[src/rtl/silencer_update_ctl.sv]
// silencer_update_ctl: frame sequencer and settings gate in front of the silencer.
// Each UPDATE reads DEPTH (intensity, phase) entries from the drive-data source.
// It streams them to the silencer as one contiguous DIN_VALID burst, then waits for
// the matching DOUT_VALID burst. Silencer settings change only between frames.
//
// Ports:
//   CLK, RST          clock, synchronous active-high reset
//   UPDATE            single-cycle frame request
//   SETTINGS_IN/REQ   settings from control registers and adopt strobe
//   SETTINGS_OUT      settings presented to the silencer
//   SRC_ADDR          source read address (source has 1-cycle read latency)
//   SRC_INTENSITY/PHASE source read data
//   DIN_VALID, INTENSITY, PHASE  stream into the silencer
//   DOUT_VALID        silencer output strobe
//   BUSY              FSM not in IDLE
//   OVERRUN, OVERRUN_CNT  dropped-update pulse and saturating count

package params;
    localparam logic [7:0] SILENCER_MODE_FIXED_COMPLETION_STEPS = 8'd0;
    localparam logic [7:0] SILENCER_MODE_FIXED_UPDATE_RATE      = 8'd1;
endpackage

package settings;
    typedef struct packed {
        logic [7:0]  MODE;
        logic [15:0] UPDATE_RATE_INTENSITY;
        logic [15:0] UPDATE_RATE_PHASE;
        logic [15:0] COMPLETION_STEPS_INTENSITY;
        logic [15:0] COMPLETION_STEPS_PHASE;
    } silencer_settings_t;
endpackage

module silencer_update_ctl #(
    parameter int unsigned DEPTH = 249,
    localparam int unsigned AW = $clog2(DEPTH)
) (
    input  logic                          CLK,
    input  logic                          RST,
    input  logic                          UPDATE,
    input  settings::silencer_settings_t  SETTINGS_IN,
    input  logic                          SETTINGS_REQ,
    output settings::silencer_settings_t  SETTINGS_OUT,
    output logic [AW-1:0]                 SRC_ADDR,
    input  logic [15:0]                   SRC_INTENSITY,
    input  logic [7:0]                    SRC_PHASE,
    output logic                          DIN_VALID,
    output logic [15:0]                   INTENSITY,
    output logic [7:0]                    PHASE,
    input  logic                          DOUT_VALID,
    output logic                          BUSY,
    output logic                          OVERRUN,
    output logic [15:0]                   OVERRUN_CNT
);

    localparam int unsigned CW = $clog2(DEPTH + 1);

    localparam settings::silencer_settings_t SETTINGS_RST = '{
        MODE:                       params::SILENCER_MODE_FIXED_COMPLETION_STEPS,
        UPDATE_RATE_INTENSITY:      16'd0,
        UPDATE_RATE_PHASE:          16'd0,
        COMPLETION_STEPS_INTENSITY: 16'd1,
        COMPLETION_STEPS_PHASE:     16'd1
    };

    typedef enum logic [1:0] {
        IDLE  = 2'd0,
        APPLY = 2'd1,
        ISSUE = 2'd2,
        DRAIN = 2'd3
    } state_e;

    state_e                       state_q, state_d;
    logic                         upd_pend_q, upd_pend_d;
    logic                         set_pend_q, set_pend_d;
    settings::silencer_settings_t shadow_q, shadow_d;
    settings::silencer_settings_t settings_q, settings_d;
    logic [AW-1:0]                addr_q, addr_d;
    logic                         din_valid_q, din_valid_d;
    logic                         busy_q, busy_d;
    logic                         overrun_q, overrun_d;
    logic [15:0]                  ovr_cnt_q, ovr_cnt_d;
    logic [CW-1:0]                out_cnt_q, out_cnt_d;

    logic [CW-1:0]                out_cnt_nxt;
    logic                         issue_entry;

    // In fixed-completion-steps mode a zero step count would stall the silencer.
    function automatic settings::silencer_settings_t sanitize(
        input settings::silencer_settings_t s
    );
        settings::silencer_settings_t r;
        r = s;
        if (s.MODE == params::SILENCER_MODE_FIXED_COMPLETION_STEPS) begin
            if (s.COMPLETION_STEPS_INTENSITY == 16'd0) r.COMPLETION_STEPS_INTENSITY = 16'd1;
            if (s.COMPLETION_STEPS_PHASE == 16'd0)     r.COMPLETION_STEPS_PHASE = 16'd1;
        end
        return r;
    endfunction

    // Output-beat count including this cycle's DOUT_VALID, held at DEPTH.
    assign out_cnt_nxt = (DOUT_VALID && (out_cnt_q != CW'(DEPTH))) ? out_cnt_q + CW'(1)
                                                                  : out_cnt_q;
    assign issue_entry = (state_d == ISSUE) && (state_q != ISSUE);

    // State register
    always_ff @(posedge CLK) begin
        if (RST) begin
            state_q <= IDLE;
        end else begin
            state_q <= state_d;
        end
    end

    // Next-state logic; UPDATE and SETTINGS_REQ act in the same cycle they arrive in IDLE
    always_comb begin
        state_d = state_q;
        case (state_q)
            IDLE: begin
                if (upd_pend_q || UPDATE) begin
                    state_d = (set_pend_q || SETTINGS_REQ) ? APPLY : ISSUE;
                end
            end
            APPLY: state_d = ISSUE;
            ISSUE: begin
                if (addr_q == AW'(DEPTH - 1)) state_d = DRAIN;
            end
            DRAIN: begin
                if (out_cnt_nxt == CW'(DEPTH)) state_d = IDLE;
            end
            default: state_d = IDLE;
        endcase
    end

    // Output / datapath next values
    always_comb begin
        upd_pend_d  = upd_pend_q;
        set_pend_d  = set_pend_q;
        shadow_d    = shadow_q;
        settings_d  = settings_q;
        addr_d      = '0;
        din_valid_d = (state_q == ISSUE);
        busy_d      = (state_d != IDLE);
        overrun_d   = 1'b0;
        ovr_cnt_d   = ovr_cnt_q;
        out_cnt_d   = out_cnt_q;

        // Update flag: IDLE consumes it (or holds it across APPLY); leaving APPLY
        // consumes it but an UPDATE in that cycle is kept for the next frame.
        case (state_q)
            IDLE:    upd_pend_d = (state_d == APPLY);
            APPLY:   upd_pend_d = UPDATE;
            default: upd_pend_d = upd_pend_q || UPDATE;
        endcase
        overrun_d = UPDATE && upd_pend_q && (state_q != APPLY);
        if (overrun_d && (ovr_cnt_q != 16'hFFFF)) ovr_cnt_d = ovr_cnt_q + 16'd1;

        // Shadow is last-wins; a request coinciding with APPLY stays pending.
        if (SETTINGS_REQ) begin
            shadow_d   = SETTINGS_IN;
            set_pend_d = 1'b1;
        end else if (state_q == APPLY) begin
            set_pend_d = 1'b0;
        end
        if (state_q == APPLY) settings_d = sanitize(shadow_q);

        if ((state_q == ISSUE) && (state_d == ISSUE)) addr_d = addr_q + AW'(1);

        if (issue_entry) begin
            out_cnt_d = '0;
        end else if ((state_q == ISSUE) || (state_q == DRAIN)) begin
            out_cnt_d = out_cnt_nxt;
        end
    end

    // Datapath registers
    always_ff @(posedge CLK) begin
        if (RST) begin
            upd_pend_q  <= 1'b0;
            set_pend_q  <= 1'b0;
            shadow_q    <= SETTINGS_RST;
            settings_q  <= SETTINGS_RST;
            addr_q      <= '0;
            din_valid_q <= 1'b0;
            busy_q      <= 1'b0;
            overrun_q   <= 1'b0;
            ovr_cnt_q   <= '0;
            out_cnt_q   <= '0;
        end else begin
            upd_pend_q  <= upd_pend_d;
            set_pend_q  <= set_pend_d;
            shadow_q    <= shadow_d;
            settings_q  <= settings_d;
            addr_q      <= addr_d;
            din_valid_q <= din_valid_d;
            busy_q      <= busy_d;
            overrun_q   <= overrun_d;
            ovr_cnt_q   <= ovr_cnt_d;
            out_cnt_q   <= out_cnt_d;
        end
    end

    // Source data is already registered by the source; forward it aligned with DIN_VALID.
    assign INTENSITY    = din_valid_q ? SRC_INTENSITY : 16'd0;
    assign PHASE        = din_valid_q ? SRC_PHASE : 8'd0;
    assign DIN_VALID    = din_valid_q;
    assign SRC_ADDR     = addr_q;
    assign SETTINGS_OUT = settings_q;
    assign BUSY         = busy_q;
    assign OVERRUN      = overrun_q;
    assign OVERRUN_CNT  = ovr_cnt_q;

endmodule

[config.mk]
export PLATFORM = asap7
export DESIGN_NAME = silencer_update_ctl
export DESIGN_NICKNAME = d
export VERILOG_FILES = /design/src/rtl/silencer_update_ctl.sv
export SDC_FILE = /design/constraint.sdc
export NUM_CORES = 1
export LEC_CHECK = 0
export BUFFER_PORTS_ARGS = -buffer_cell BUFx2_ASAP7_75t_R
export CAP_MARGIN = 0
export CELL_PAD_IN_SITES_DETAIL_PLACEMENT = 0
export CELL_PAD_IN_SITES_GLOBAL_PLACEMENT = 1
export CORE_ASPECT_RATIO = 1.1
export CORE_MARGIN = 1
export CORE_UTILIZATION = 45
export CORNER = TC
export CTS_CLUSTER_SIZE = 16
export DETAILED_ROUTE_END_ITERATION = 8
export PLACE_DENSITY = 0.94
export SLEW_MARGIN = 15
export SYNTH_ARGS = -nofsm -noshare
export SYNTH_HDL_FRONTEND = slang
export SYNTH_SLANG_ARGS = --single-unit
[constraint.sdc]
# times in ps, capacitances in fF
create_clock -name CLK -period 620 [get_ports CLK]
set_input_delay 31 -clock CLK [delete_from_list [all_inputs] [get_ports CLK]]
set_output_delay 31 -clock CLK [all_outputs]
set_load 10 [all_outputs]
# --- After elaboration in Yosys (flattened, before gate mapping) ---
# Index checks and enable logic that the tools add are counted.
op_classes:
  reduce_logical: 17
  bitwise_logic: 1
  n_eq_ne: 11
  addsub: 3
  n_mux: 14
op_table:
  columns: ["cell", "count"]
  rows:
  - ["two-way mux 16 bit", 3]
  - ["logical NOT 16 bit", 2]
  - ["two-way mux 32 bit", 1]
  - ["adder 16 x 1 -> 16 bit, second input constant", 1]
  - ["adder 8 x 1 -> 8 bit, second input constant", 2]
  - ["equality test 8 bit, second input constant", 2]
  - ["two-way mux 8 bit", 2]
  - ["!= test 16 bit, second input constant", 1]
  - ["logical NOT 8 bit", 1]
  - ["two-way mux 2 bit", 4]
  - ["!= test 8 bit, second input constant", 1]
  - ["one-hot mux 2 bit (4 select lines)", 1]
  - ["equality test 2 bit, second input constant", 3]
  - ["logical AND 1 bit", 6]
  - ["equality test 2 x 1 -> 1 bit, second input constant", 2]
  - ["nonzero test 2 bit", 2]
  - ["OR reduction 2 bit", 2]
  - ["logical OR 1 bit", 3]
  - ["logical NOT 2 bit", 1]
  - ["two-way mux 1 bit", 2]
  - ["!= test 2 x 1 -> 1 bit, second input constant", 1]
  - ["!= test 2 bit, second input constant", 1]
  - ["one-hot mux 1 bit (2 select lines)", 1]
  - ["inverter 1 bit", 1]
totals:
  output_inout_bits: 123
  register_bits: 183
  word_cells: 65
  inputBits: 101

# --- Depth between registers and ports, before layout ---
# Gate-level depths: netlist of the first run.
depth:
  word_depth: 10
  ltp_mapped: 6
  depth_no_buf: 5

# --- Worst setup path after synthesis of the first run ---
# Ideal clock, no wire load.
synth_timing:
  kind: "register to register"
  from: "register ovr_cnt_q[1], in the netlist OVERRUN_CNT[1]"
  to: "register ovr_cnt_q[11], in the netlist OVERRUN_CNT[11]"
  path_buffers: 0
  setup_slack_ps: 356.3
  setup_time_ps: 20.1
  arrival_time_ps: 243.5
  stages_incl_launch_ff: 6
  period_less_slack_ps: 263.7
  t_required_ps: 599.9
  cell_sequence: "DFFHQNx1 OR4x1 OR3x1 OR4x1 OAI21x1 OA211x2"
synth_via:
  elab_chain_cells: 2
  elab_cells_between_ends: 3
  classes_between: "add/sub (1); eq/ne (1); reduce/logical (1)"
synth_lines:
  columns: ["item", "line", "text"]
  rows:
  - ["from (decl)", "81", "logic [15:0] ovr_cnt_q, ovr_cnt_d;"]
  - ["from (signal assigned)", "197", "ovr_cnt_q <= ovr_cnt_d;"]
  - ["branches (longest 2 deep; another with adder 16 x 1 -> 16 bit)", null, null]
# Several ways; the timed one is not identified.
# A chain may end at the register's enable or synchronous reset.

# --- Worst setup path after layout of the first run ---
layout_timing:
  from: "register state_q[1]"
  to: "register settings_q, in the netlist SETTINGS_OUT[44]"
layout_via:
  elab_chain_cells: 1
layout_lines:
  columns: ["item", "line", "text"]
  rows:
  - ["from (decl)", "72", "state_e state_q, state_d;"]
  - ["from (signal assigned)", "110", "state_q <= state_d;"]
  - ["equality test 2 x 1 -> 1 bit", "164", "if (state_q == APPLY) settings_d = sanitize(shadow_q);"]
  - ["to (signal assigned)", "192", "settings_q <= settings_d;"]
  - ["to (decl)", "76", "settings::silencer_settings_t settings_q, settings_d;"]
# Every way passes these cells.

==> reports/summary.txt, run 1 <==
Post-placement cell count: 1,099
Width of the chip: 16.9 um
Drt pass-1 iters: 4
Syn-to-layout area delta: 31.6%
# diodes: 0
Syn Nets: 906
DR vias: 8,221
WS Path Type: register to register
Setup TNS: 0 ps
Largest net degree at the start of global routing: 129
Fraction of layout cells with a size suffix above 1: 53.8%
Post-route antenna net violation count: 0
Multi-input logic area: 47.0 sq um
GR M3 Demand/Resource: 17.7%
Slew headroom: 34.9%
CTS tree: built
Predominant post-synthesis flop cell: DFFHQNx1
Core area: 240 sq um
Fin nets: 1,246
Worst clock skew: 7.02 ps
Clock Tree Buf Depth: 2
Routed len/inst: 1.78 um
Post-synthesis cell type count: 28
Max-cap viol count: 0
Post-DP HPWL: 1.55 mm
Unrepaired setup endpoints after global routing: no
CTS root buf: BUFx4
Critical path capture point type: register
Synth async-reset ratio: 0%
Synthesized flop and latch total: 183
Vias in the first global route: 7,781
Row cnt: 60
Final Slew Violations: 0
Seq/Total Area, Yosys: 48.9%
Hold Crit Class: primary input to register
CP max FO: 58
Avg Cell Area, Syn: 0.136 sq um
Fmax: 2.73 GHz
Num CTS Buffers: 17
First-pass GRT wire length: 3.65 mm
GR Overflow Total: 0
Tmin final: 366 ps
Cell Count, Final, Fillers Out: 1,278
H-tree depth: 4
PortBufs: 223
Final hold vios: 0
Initial DRC count: 229
Total power: 0.000909 W
VDD IR max: 0.00241 V
Worst-Margin Slew: 208 ps
WL final: 2.27 mm
Final period util: 59.1%
Outcome: complete, no violations
Leak: 134 nW
Placer Congestion: 0.545
CP Launch Type: register
DR vias/cell: 6.43
Fill cell instance count of the final layout: 1,149
Detailed-route DRC error count: 0
Pwr dens: 6320 nW/um^2
Initial core utilization: 45.6%
Global-route M2 utilization: 19.2%
Overall Global Routing Usage: 8.82%
Crit-path max cell delay: 107 ps
Gr busiest metal: M2
Slowest CP cell: AND2x2
Gate Count Post-Synth: 805
Crit path DAT: 445 ps
Worst-skew pair later-pin latency: 86 ps
Die Area: 309 sq um
M4 Usage GRT: 3.48%
Die height: 18.3 um
Clk slew on worst S/H paths: 19 ps
Register area: 53.4 sq um
I/O pins: 224
Mapped cell area: 109 sq um
Setup violators final: 0
Critical path data required time: 699 ps
Syn. warnings: 1
Cell Chain, Critical Path: AND2x2, BUFx6f, NAND2x1, OA211x2
CTS Sinks: 183
-- synth_stat cells, types with 2 or more instances --
library cell	instances	share of area, %
AND4x1	6	0.56
NOR3x1	2	0.29
NAND2x1	152	12
OAI21x1	8	0.85
OR4x1	13	1.2
AO21x1	4	0.32
AND5x1	5	0.53
XNOR2x1	4	0.64
OA211x2	150	16
DFFHQNx1	183	49
BUFx2	50	3.3
INVx1	111	4.4
OR3x1	15	1.2
OR5x1	4	0.43
AOI21x1	4	0.43
OA21x2	7	0.65
OR2x2	10	0.80
AND2x2	40	3.2
AND3x1	13	1.0
BUFx3	2	0.16
AOI211x1	2	0.32
AOI221x1	2	0.37
XNOR2x2	3	0.44
XOR2x2	4	0.59
NOR2x1	8	0.64
-- routing by layer --
layer,wire length [um],vias to the layer above,share of wire (%)
M1,-,3369,-
M2,868,4302,38
M3,1090,453,48
M4,222,97,9.8
M5,88,0,3.9
M6,0,0,0
M7,0,-,0
-- kinds of logic (layout without fill, tap and decap cells) --
kind of cell / Yosys count / in the layout / share of synthesized area, %
and+or+nand+nor: 268 / 268 / 22.1
DFF: 183 / 183 / 48.9
buffers and inverters: 164 / 517 / 8.08
xor gates and xnor gates: 11 / 11 / 1.67
AOI/OAI and AO/OA: 179 / 179 / 19.3
-- stage by stage --
step | hold WS, ps | utilization, % | setup WS [ps] | cell area (sq um)
finish | 2.77 | 60.0 | 254 | 144
global route | 1.63 | 60.0 | 241 | 144
floorplan | 50.1 | - | 356 | 109
detailed placement | 58.5 | 52.4 | 265 | 126
CTS | 0.803 | 59.7 | 263 | 143
global placement | 56.6 | 52.4 | 267 | 126
-- cells in the final DEF (no fill, tap or decap), types with 4 or more instances in the layout --
master,count
NOR2x1,8
AND5x1,5
OR3x1,15
DFFHQNx1,183
OR5x1,4
OR4x1,13
AO21x1,4
BUFx10,17
OAI21x1,8
OA211x2,150
AOI21x1,4
NAND2x1,152
OR2x2,10
INVx1,109
XNOR2x1,4
OA21x2,7
AND3x1,13
BUFx2,368
AND4x1,6
AND2x2,40
XOR2x2,4
-- worst paths after layout --
path                                      start  slack [ps]  cells past startpoint                to
worst min-delay path                        RST           3                      3    OVERRUN_CNT[2]
worst max-delay path                 state_q[1]         254                      4  SETTINGS_OUT[44]
worst min register to register  OVERRUN_CNT[15]          57                      1   OVERRUN_CNT[15]
worst max register to register       state_q[1]         254                      4  SETTINGS_OUT[44]
-- cell type report --
| type | instances | area share [%] |
|---|---|---|
| repair buffers | 374 | 19.5 |
| clock buffers | 22 | 3.48 |
| multi-input cells | 458 | 32.7 |
| flip-flops and latches | 183 | 37.1 |
| well taps | 120 | 2.43 |
| inverters | 111 | 3.43 |
| clock inverters | 10 | 1.32 |
-- registers in the layout (all words and copies together), names as in the netlist --
register and cells:
SETTINGS_OUT 72, shadow_q 72, OVERRUN_CNT 16, SRC_ADDR 8, out_cnt_q 8, state_q 2, BUSY 1, DIN_VALID 1
OVERRUN 1, set_pend_q 1, upd_pend_q 1
-- where the power goes --
| part | internal (W) | total, W | switching [W] |
|---|---|---|---|
| registers | 0.000381 | 0.000396 | 0.0000149 |
| logic | 0.0000707 | 0.000180 | 0.000109 |
| clock network | 0.000184 | 0.000333 | 0.000149 |
| total | 0.000636 | 0.000909 | 0.000273 |
-- worst max-delay path: cells and delay by family (launching register included) --
family	cells	cell delay (ps)
AOI/OAI and AO/OA	1	41
and+or+nand+nor	2	126
DFF	1	98
buffers and inverters	1	68
-- repair_timing --
action	4_1_cts	5_1_grt
gates resized for setup	0	0
hold endpoints to repair	77	0
hold buffers	145	0
setup buffers	0	0
Note: power is estimated with default switching activity, not from simulation.
==> run 2: changes to the inputs <==
--- a/config.mk
+++ b/config.mk
@@ -11,11 +11,11 @@
 export CELL_PAD_IN_SITES_GLOBAL_PLACEMENT = 1
 export CORE_ASPECT_RATIO = 1.1
 export CORE_MARGIN = 1
-export CORE_UTILIZATION = 45
+export CORE_UTILIZATION = 42
 export CORNER = TC
 export CTS_CLUSTER_SIZE = 16
 export DETAILED_ROUTE_END_ITERATION = 8
-export PLACE_DENSITY = 0.94
+export PLACE_DENSITY = 0.89
 export SLEW_MARGIN = 15
 export SYNTH_ARGS = -nofsm -noshare
 export SYNTH_HDL_FRONTEND = slang
==> constraint.sdc (replaced) <==
# times in ps, capacitances in fF
create_clock -name CLK -period 345 [get_ports CLK]
set_input_delay 17.25 -clock CLK [delete_from_list [all_inputs] [get_ports CLK]]
set_output_delay 17.25 -clock CLK [all_outputs]
set_load 10 [all_outputs]
==> run 2 against run 1 <==
Global-route usage down 0.083 points; clock skew fell by 1.0 ps; largest cell class unchanged; worst hold slack improved by 4.3 ps.
==> reports/summary.txt, run 2 (same netlist as run 1, synthesis figures left out) <==
Outcome: complete, no violations (unchanged)
Setup Buffers After CTS: 0 (unchanged)
Vias in the first global route: 8,069 (was 7,781)
PortBufs: 223 (unchanged)
Fin util: 57.9% (was 60.0%)
WS Path Type: register to register (unchanged)
Overall Global Routing Usage: 8.74% (was 8.82%)
Pwr dens: 10,800 nW/um^2 (was 6320 nW/um^2)
Max-cap viol count: 0 (unchanged)
GR Overflow Total: 0 (unchanged)
Commonest non-fill, non-tap cell in the layout: BUFx2 (unchanged)
Placer Congestion: 0.539 (was 0.545)
Routed len/inst: 1.73 um (was 1.78 um)
Clock Tree Buf Depth: 2 (unchanged)
Post-route antenna net violation count: 0 (unchanged)
Unrepaired setup endpoints after global routing: no (unchanged)
Num CTS Buffers: 17 (unchanged)
CP Launch Type: register (unchanged)
Row cnt: 62 (was 60)
Initial DRC count: 167 (was 229)
Largest net degree at the start of global routing: 104 (was 129)
Worst-skew pair later-pin latency: 88 ps (was 86 ps)
H-tree depth: 4 (unchanged)
Slew headroom: 32.7% (was 34.9%)
Drt pass-1 iters: 4 (unchanged)
Final hold vios: 0 (unchanged)
Detailed-route DRC error count: 0 (unchanged)
CTS Hold Bufs: 223 (was 145)
Critical path capture point type: register (unchanged)
Post-CTS resize count: 0 (unchanged)
Setup violators final: 0 (unchanged)
Worst-Margin Slew: 215 ps (was 208 ps)
Fin nets: 1,326 (was 1,246)
CTS tree: built (unchanged)
Setup TNS: 0 ps (unchanged)
Core area: 257 sq um (was 240 sq um)
Hold Crit Class: primary input to register (unchanged)
Syn-to-layout area delta: 36.1% (was 31.6%)
Leading cell types in the layout, fill and taps excluded: BUFx2 (446), DFFHQNx1 (183), NAND2x1 (152) (was BUFx2 (368), DFFHQNx1 (183), NAND2x1 (152))
Die Area: 329 sq um (was 309 sq um)
VDD IR max: 0.00413 V (was 0.00241 V)
Leak: 139 nW (was 134 nW)
DR vias/cell: 6.28 (was 6.43)
Tmin final: 316 ps (was 366 ps)
Width of the chip: 17.4 um (was 16.9 um)
# diodes: 0 (unchanged)
Fmax: 3.17 GHz (was 2.73 GHz)
CTS root buf: BUFx4 (unchanged)
Clk slew on worst S/H paths: 18 ps (was 19 ps)
Final period util: 91.5% (was 59.1%)
Crit path DAT: 388 ps (was 445 ps)
Die height: 18.9 um (was 18.3 um)
Initial core utilization: 42.5% (was 45.6%)
Critical path data required time: 417 ps (was 699 ps)
CTS Sinks: 183 (unchanged)
I/O pins: 224 (unchanged)
First-pass GRT wire length: 3.80 mm (was 3.65 mm)
CP max FO: 76 (was 58)
Final Slew Violations: 0 (unchanged)
DR vias: 8,558 (was 8,221)
Post-DP HPWL: 1.57 mm (was 1.55 mm)
Worst clock skew: 5.99 ps (was 7.02 ps)
Fraction of layout cells with a size suffix above 1: 56.8% (was 53.8%)
WL final: 2.35 mm (was 2.27 mm)
run 2: stage by stage:
| stage | cell area, sq um | hold slack [ps] | total power (W) | instances | setup WS [ps] |
|---|---|---|---|---|---|
| after floorplan | 109 | 36.4 | 0.000966 | 805 | 81.3 |
| after global placement | 126 | 52.6 | 0.00103 | 1107 | 72.3 |
| after detailed placement | 126 | 52.7 | 0.00103 | 1107 | 69.2 |
| after CTS | 149 | 3.04 | 0.00161 | 1362 | 49.4 |
| after global routing | 149 | 2.64 | 0.00165 | 1362 | 36.0 |
| final | 149 | 7.05 | 0.00160 | 1362 | 29.3 |
run 2: path summary, 6_finish.rpt:
| kind | from | cells past startpoint | slack [ps] | to |
|---|---|---|---|---|
| setup reg to reg | state_q[0] | 5 | 29 | SETTINGS_OUT[24] |
| setup / recovery | state_q[0] | 5 | 29 | SETTINGS_OUT[24] |
| hold / removal | UPDATE | 5 | 7 | upd_pend_q |
| hold reg to reg | OVERRUN_CNT[15] | 1 | 57 | OVERRUN_CNT[15] |
run 2: metal layers:
layer | routed length, um | global-route usage (%) | vias to the layer above
M4 | 237 | 3.78 | 102
M6 | 0 | 0 | 0
M2 | 904 | 19.3 | 4473
M3 | 1110 | 16.8 | 453
M1 | - | - | 3530
M7 | 0 | 0 | -
M5 | 96 | 2.98 | 0
run 2: worst max-delay path: stages, from the launching register on:
cell and delay (ps):
DFFHQNx1 64, INVx1 37, AND2x2 37, BUFx10 29
NAND2x1 37, OA211x2 33
run 2: area by class of cell:
class	count	area (sq um)
fillers	1247	108
flip-flops and latches	183	53.4
multi-input cells	458	47.0
repair buffers	454	33.4
inverters	111	4.93
clock buffers	21	4.48
well taps	124	3.62
clock inverters	11	1.84
run 2: where the power goes:
group	leakage (nW)	total, W	internal, W	switching, W
combinational	89.8	0.000342	0.000141	0.000201
clock	8.27	0.000551	0.000292	0.000259
sequential	40.9	0.000712	0.000686	0.0000262
==> run 3: changes to the inputs <==
--- a/config.mk
+++ b/config.mk
@@ -5,17 +5,17 @@
 export SDC_FILE = /design/constraint.sdc
 export NUM_CORES = 1
 export LEC_CHECK = 0
-export BUFFER_PORTS_ARGS = -buffer_cell BUFx2_ASAP7_75t_R
 export CAP_MARGIN = 0
 export CELL_PAD_IN_SITES_DETAIL_PLACEMENT = 0
 export CELL_PAD_IN_SITES_GLOBAL_PLACEMENT = 1
 export CORE_ASPECT_RATIO = 1.1
 export CORE_MARGIN = 1
-export CORE_UTILIZATION = 42
+export CORE_UTILIZATION = 49
 export CORNER = TC
 export CTS_CLUSTER_SIZE = 16
 export DETAILED_ROUTE_END_ITERATION = 8
-export PLACE_DENSITY = 0.89
+export DONT_BUFFER_PORTS = 1
+export PLACE_DENSITY = 0.88
 export SLEW_MARGIN = 15
 export SYNTH_ARGS = -nofsm -noshare
 export SYNTH_HDL_FRONTEND = slang
==> run 3 against run 2 <==
Wire length shrank 1.4%; clock skew fell by 0.16 ps; global-route usage up 0.26 points; non-clock buffer count decreased by 145; critical path depth unchanged; sequential power about the same; power is 1.5% lower; fmax fell by 2.5%; critical path type unchanged; largest power group unchanged; highest routed layer unchanged.
==> reports/summary.txt, run 3 (same netlist as run 1, synthesis figures left out) <==
Switching share of power: 30.9% (was 30.3%)
CTS Hold Bufs: 183 (was 223)
Largest net degree at the start of global routing: 112 (was 104)
Initial DRC count: 159 (was 167)
Fin util: 63.1% (was 57.9%)
Reg2reg path depth: 5 (unchanged)
CTS Sinks: 183 (unchanged)
Row cnt: 57 (was 62)
Post-DP HPWL: 1.45 mm (was 1.57 mm)
Fmax: 3.09 GHz (was 3.17 GHz)
Min Hold Slack: 4.60 ps (was 7.05 ps)
Drt pass-1 iters: 4 (unchanged)
Wire length on M4: 239 um (was 237 um)
Total power: 0.00158 W (was 0.00160 W)
WL M2: 815 um (was 904 um)
Post-CTS resize count: 0 (unchanged)
Final Slew Violations: 0 (unchanged)
Worst-skew pair later-pin latency: 84 ps (was 88 ps)
Leak: 124 nW (was 139 nW)
Hold Crit Class: primary input to register (unchanged)
Placer Congestion: 0.533 (was 0.539)
Clk network pwr share: 35.3% (was 34.3%)
Crit path DAT: 394 ps (was 388 ps)
Overall Global Routing Usage: 9.00% (was 8.74%)
Post-route antenna net violation count: 0 (unchanged)
DR vias/cell: 6.66 (was 6.28)
CTS root buf: BUFx4 (unchanged)
Routed len/inst: 1.92 um (was 1.73 um)
Clk slew on worst S/H paths: 18 ps (about the same)
Clock Tree Buf Depth: 2 (unchanged)
WS Path Type: register to register (unchanged)
Detailed-route DRC error count: 0 (unchanged)
Worst-Margin Slew: 223 ps (was 215 ps)
Num CTS Buffers: 17 (unchanged)
Commonest non-fill, non-tap cell in the layout: BUFx2 (unchanged)
Fill cell instance count of the final layout: 978 (was 1,247)
Final period util: 93.9% (was 91.5%)
Pwr dens: 11,500 nW/um^2 (was 10,800 nW/um^2)
Core area: 219 sq um (was 257 sq um)
DP Worst Slack: 68.9 ps (was 69.2 ps)
Final hold vios: 0 (unchanged)
Vias in the first global route: 7,050 (was 8,069)
CP max FO: 111 (was 76)
Setup violators final: 0 (unchanged)
Critical path data required time: 415 ps (was 417 ps)
Comb power frac: 19.6% (was 21.3%)
Sequential Power Share: 45.0% (was 44.4%)
I/O pins: 224 (unchanged)
Leading cell types in the layout, fill and taps excluded: BUFx2 (302), DFFHQNx1 (183), NAND2x1 (152) (was BUFx2 (446), DFFHQNx1 (183), NAND2x1 (152))
First-pass GRT wire length: 3.38 mm (was 3.80 mm)
Hold Crit Depth: 5 (unchanged)
Max-cap viol count: 0 (unchanged)
Die height: 17.7 um (was 18.9 um)
PortBufs: 0 (was 223)
Syn-to-layout area delta: 26.3% (was 36.1%)
Outcome: complete, no violations (unchanged)
CTS tree: built (unchanged)
M3 WL: 1.13 mm (was 1.11 mm)
CP Launch Type: register (unchanged)
Internal Pwr Total: 0.00109 W (was 0.00112 W)
Die Area: 287 sq um (was 329 sq um)
# diodes: 0 (unchanged)
Initial core utilization: 50.0% (was 42.5%)
Worst clock skew: 5.83 ps (was 5.99 ps)
Slew headroom: 30.4% (was 32.7%)
GR Overflow Total: 0 (unchanged)
H-tree depth: 4 (unchanged)
DR vias: 8,044 (was 8,558)
Fin nets: 1,181 (was 1,326)
Switching power: 0.000489 W (was 0.000486 W)
WL final: 2.32 mm (was 2.35 mm)
Critical path capture point type: register (unchanged)
Tmin final: 324 ps (was 316 ps)
Setup TNS: 0 ps (unchanged)
Width of the chip: 16.2 um (was 17.4 um)
Fraction of layout cells with a size suffix above 1: 51.1% (was 56.8%)
Unrepaired setup endpoints after global routing: no (unchanged)
VDD IR max: 0.00533 V (was 0.00413 V)
Setup Buffers After CTS: 0 (unchanged)
Setup ws final: 21.1 ps (was 29.3 ps)
## run 3: changes by cell type in the layout (fill, tap and decap cells not counted)
cell / previous run / this run
INVx3: 2 / 1
INVx5: 3 / 4
CKINVDCx5p33: 2 / 0
BUFx2: 446 / 302
BUFx4f: 2 / 0
CKINVDCx6p67: 1 / 2
CKINVDCx8: 0 / 1
INVx6: 4 / 3
INVx8: 0 / 2
BUFx6f: 2 / 1
BUFx10: 17 / 18
## run 3: worst max-delay path, stage by stage (launching register included)
cell	delay, ps
DFFHQNx1	72
BUFx3	38
AND2x2	28
BUFx10	34
NAND2x1	38
OA211x2	33
## run 3: per-layer routing
metal  up-vias  share of wire, %  track usage [%]
M1        3239                 -                -
M2        4184                35             18.6
M3         490                49             17.9
M4         131                10             4.26
M5           0               5.7             3.35
M6           0                 0                0
M7           -                 0                0
## run 3: final timing paths
check / startpoint / to / slack [ps]
setup / recovery: state_q[1] / SETTINGS_OUT[52] / 21
hold / removal: RST / DIN_VALID / 5
setup reg to reg: state_q[1] / SETTINGS_OUT[52] / 21
hold reg to reg: OVERRUN_CNT[13] / OVERRUN_CNT[13] / 63
## run 3: stage by stage
step                std cells  instance area, sq um
CTS                      1089                   129
floorplan                 805                   109
global route             1207                   138
global placement          874                   110
detailed placement        874                   110
finish                   1207                   138
## run 3: cell type report
| cell class | count | area (sq um) | share of cell area (%) |
|---|---|---|---|
| Tap cell | 114 | 3.32 | 2.41 |
| Clock inverter | 12 | 2.07 | 1.50 |
| Sequential cell | 183 | 53.4 | 38.7 |
| Clock buffer | 20 | 4.32 | 3.13 |
| Timing Repair Buffer | 309 | 22.9 | 16.6 |
| Inverter | 111 | 4.93 | 3.57 |
| Multi-Input combinational cell | 458 | 47.0 | 34.1 |
## run 3: power by group through the flow
stage                     Sequential (W)  Combinational [W]  Clock, W
final                           0.000712           0.000310  0.000558
after global routing            0.000713           0.000321  0.000579
after detailed placement        0.000734           0.000245         0
after floorplan                 0.000731           0.000235         0
after global placement          0.000734           0.000243         0
after CTS                       0.000712           0.000285  0.000564
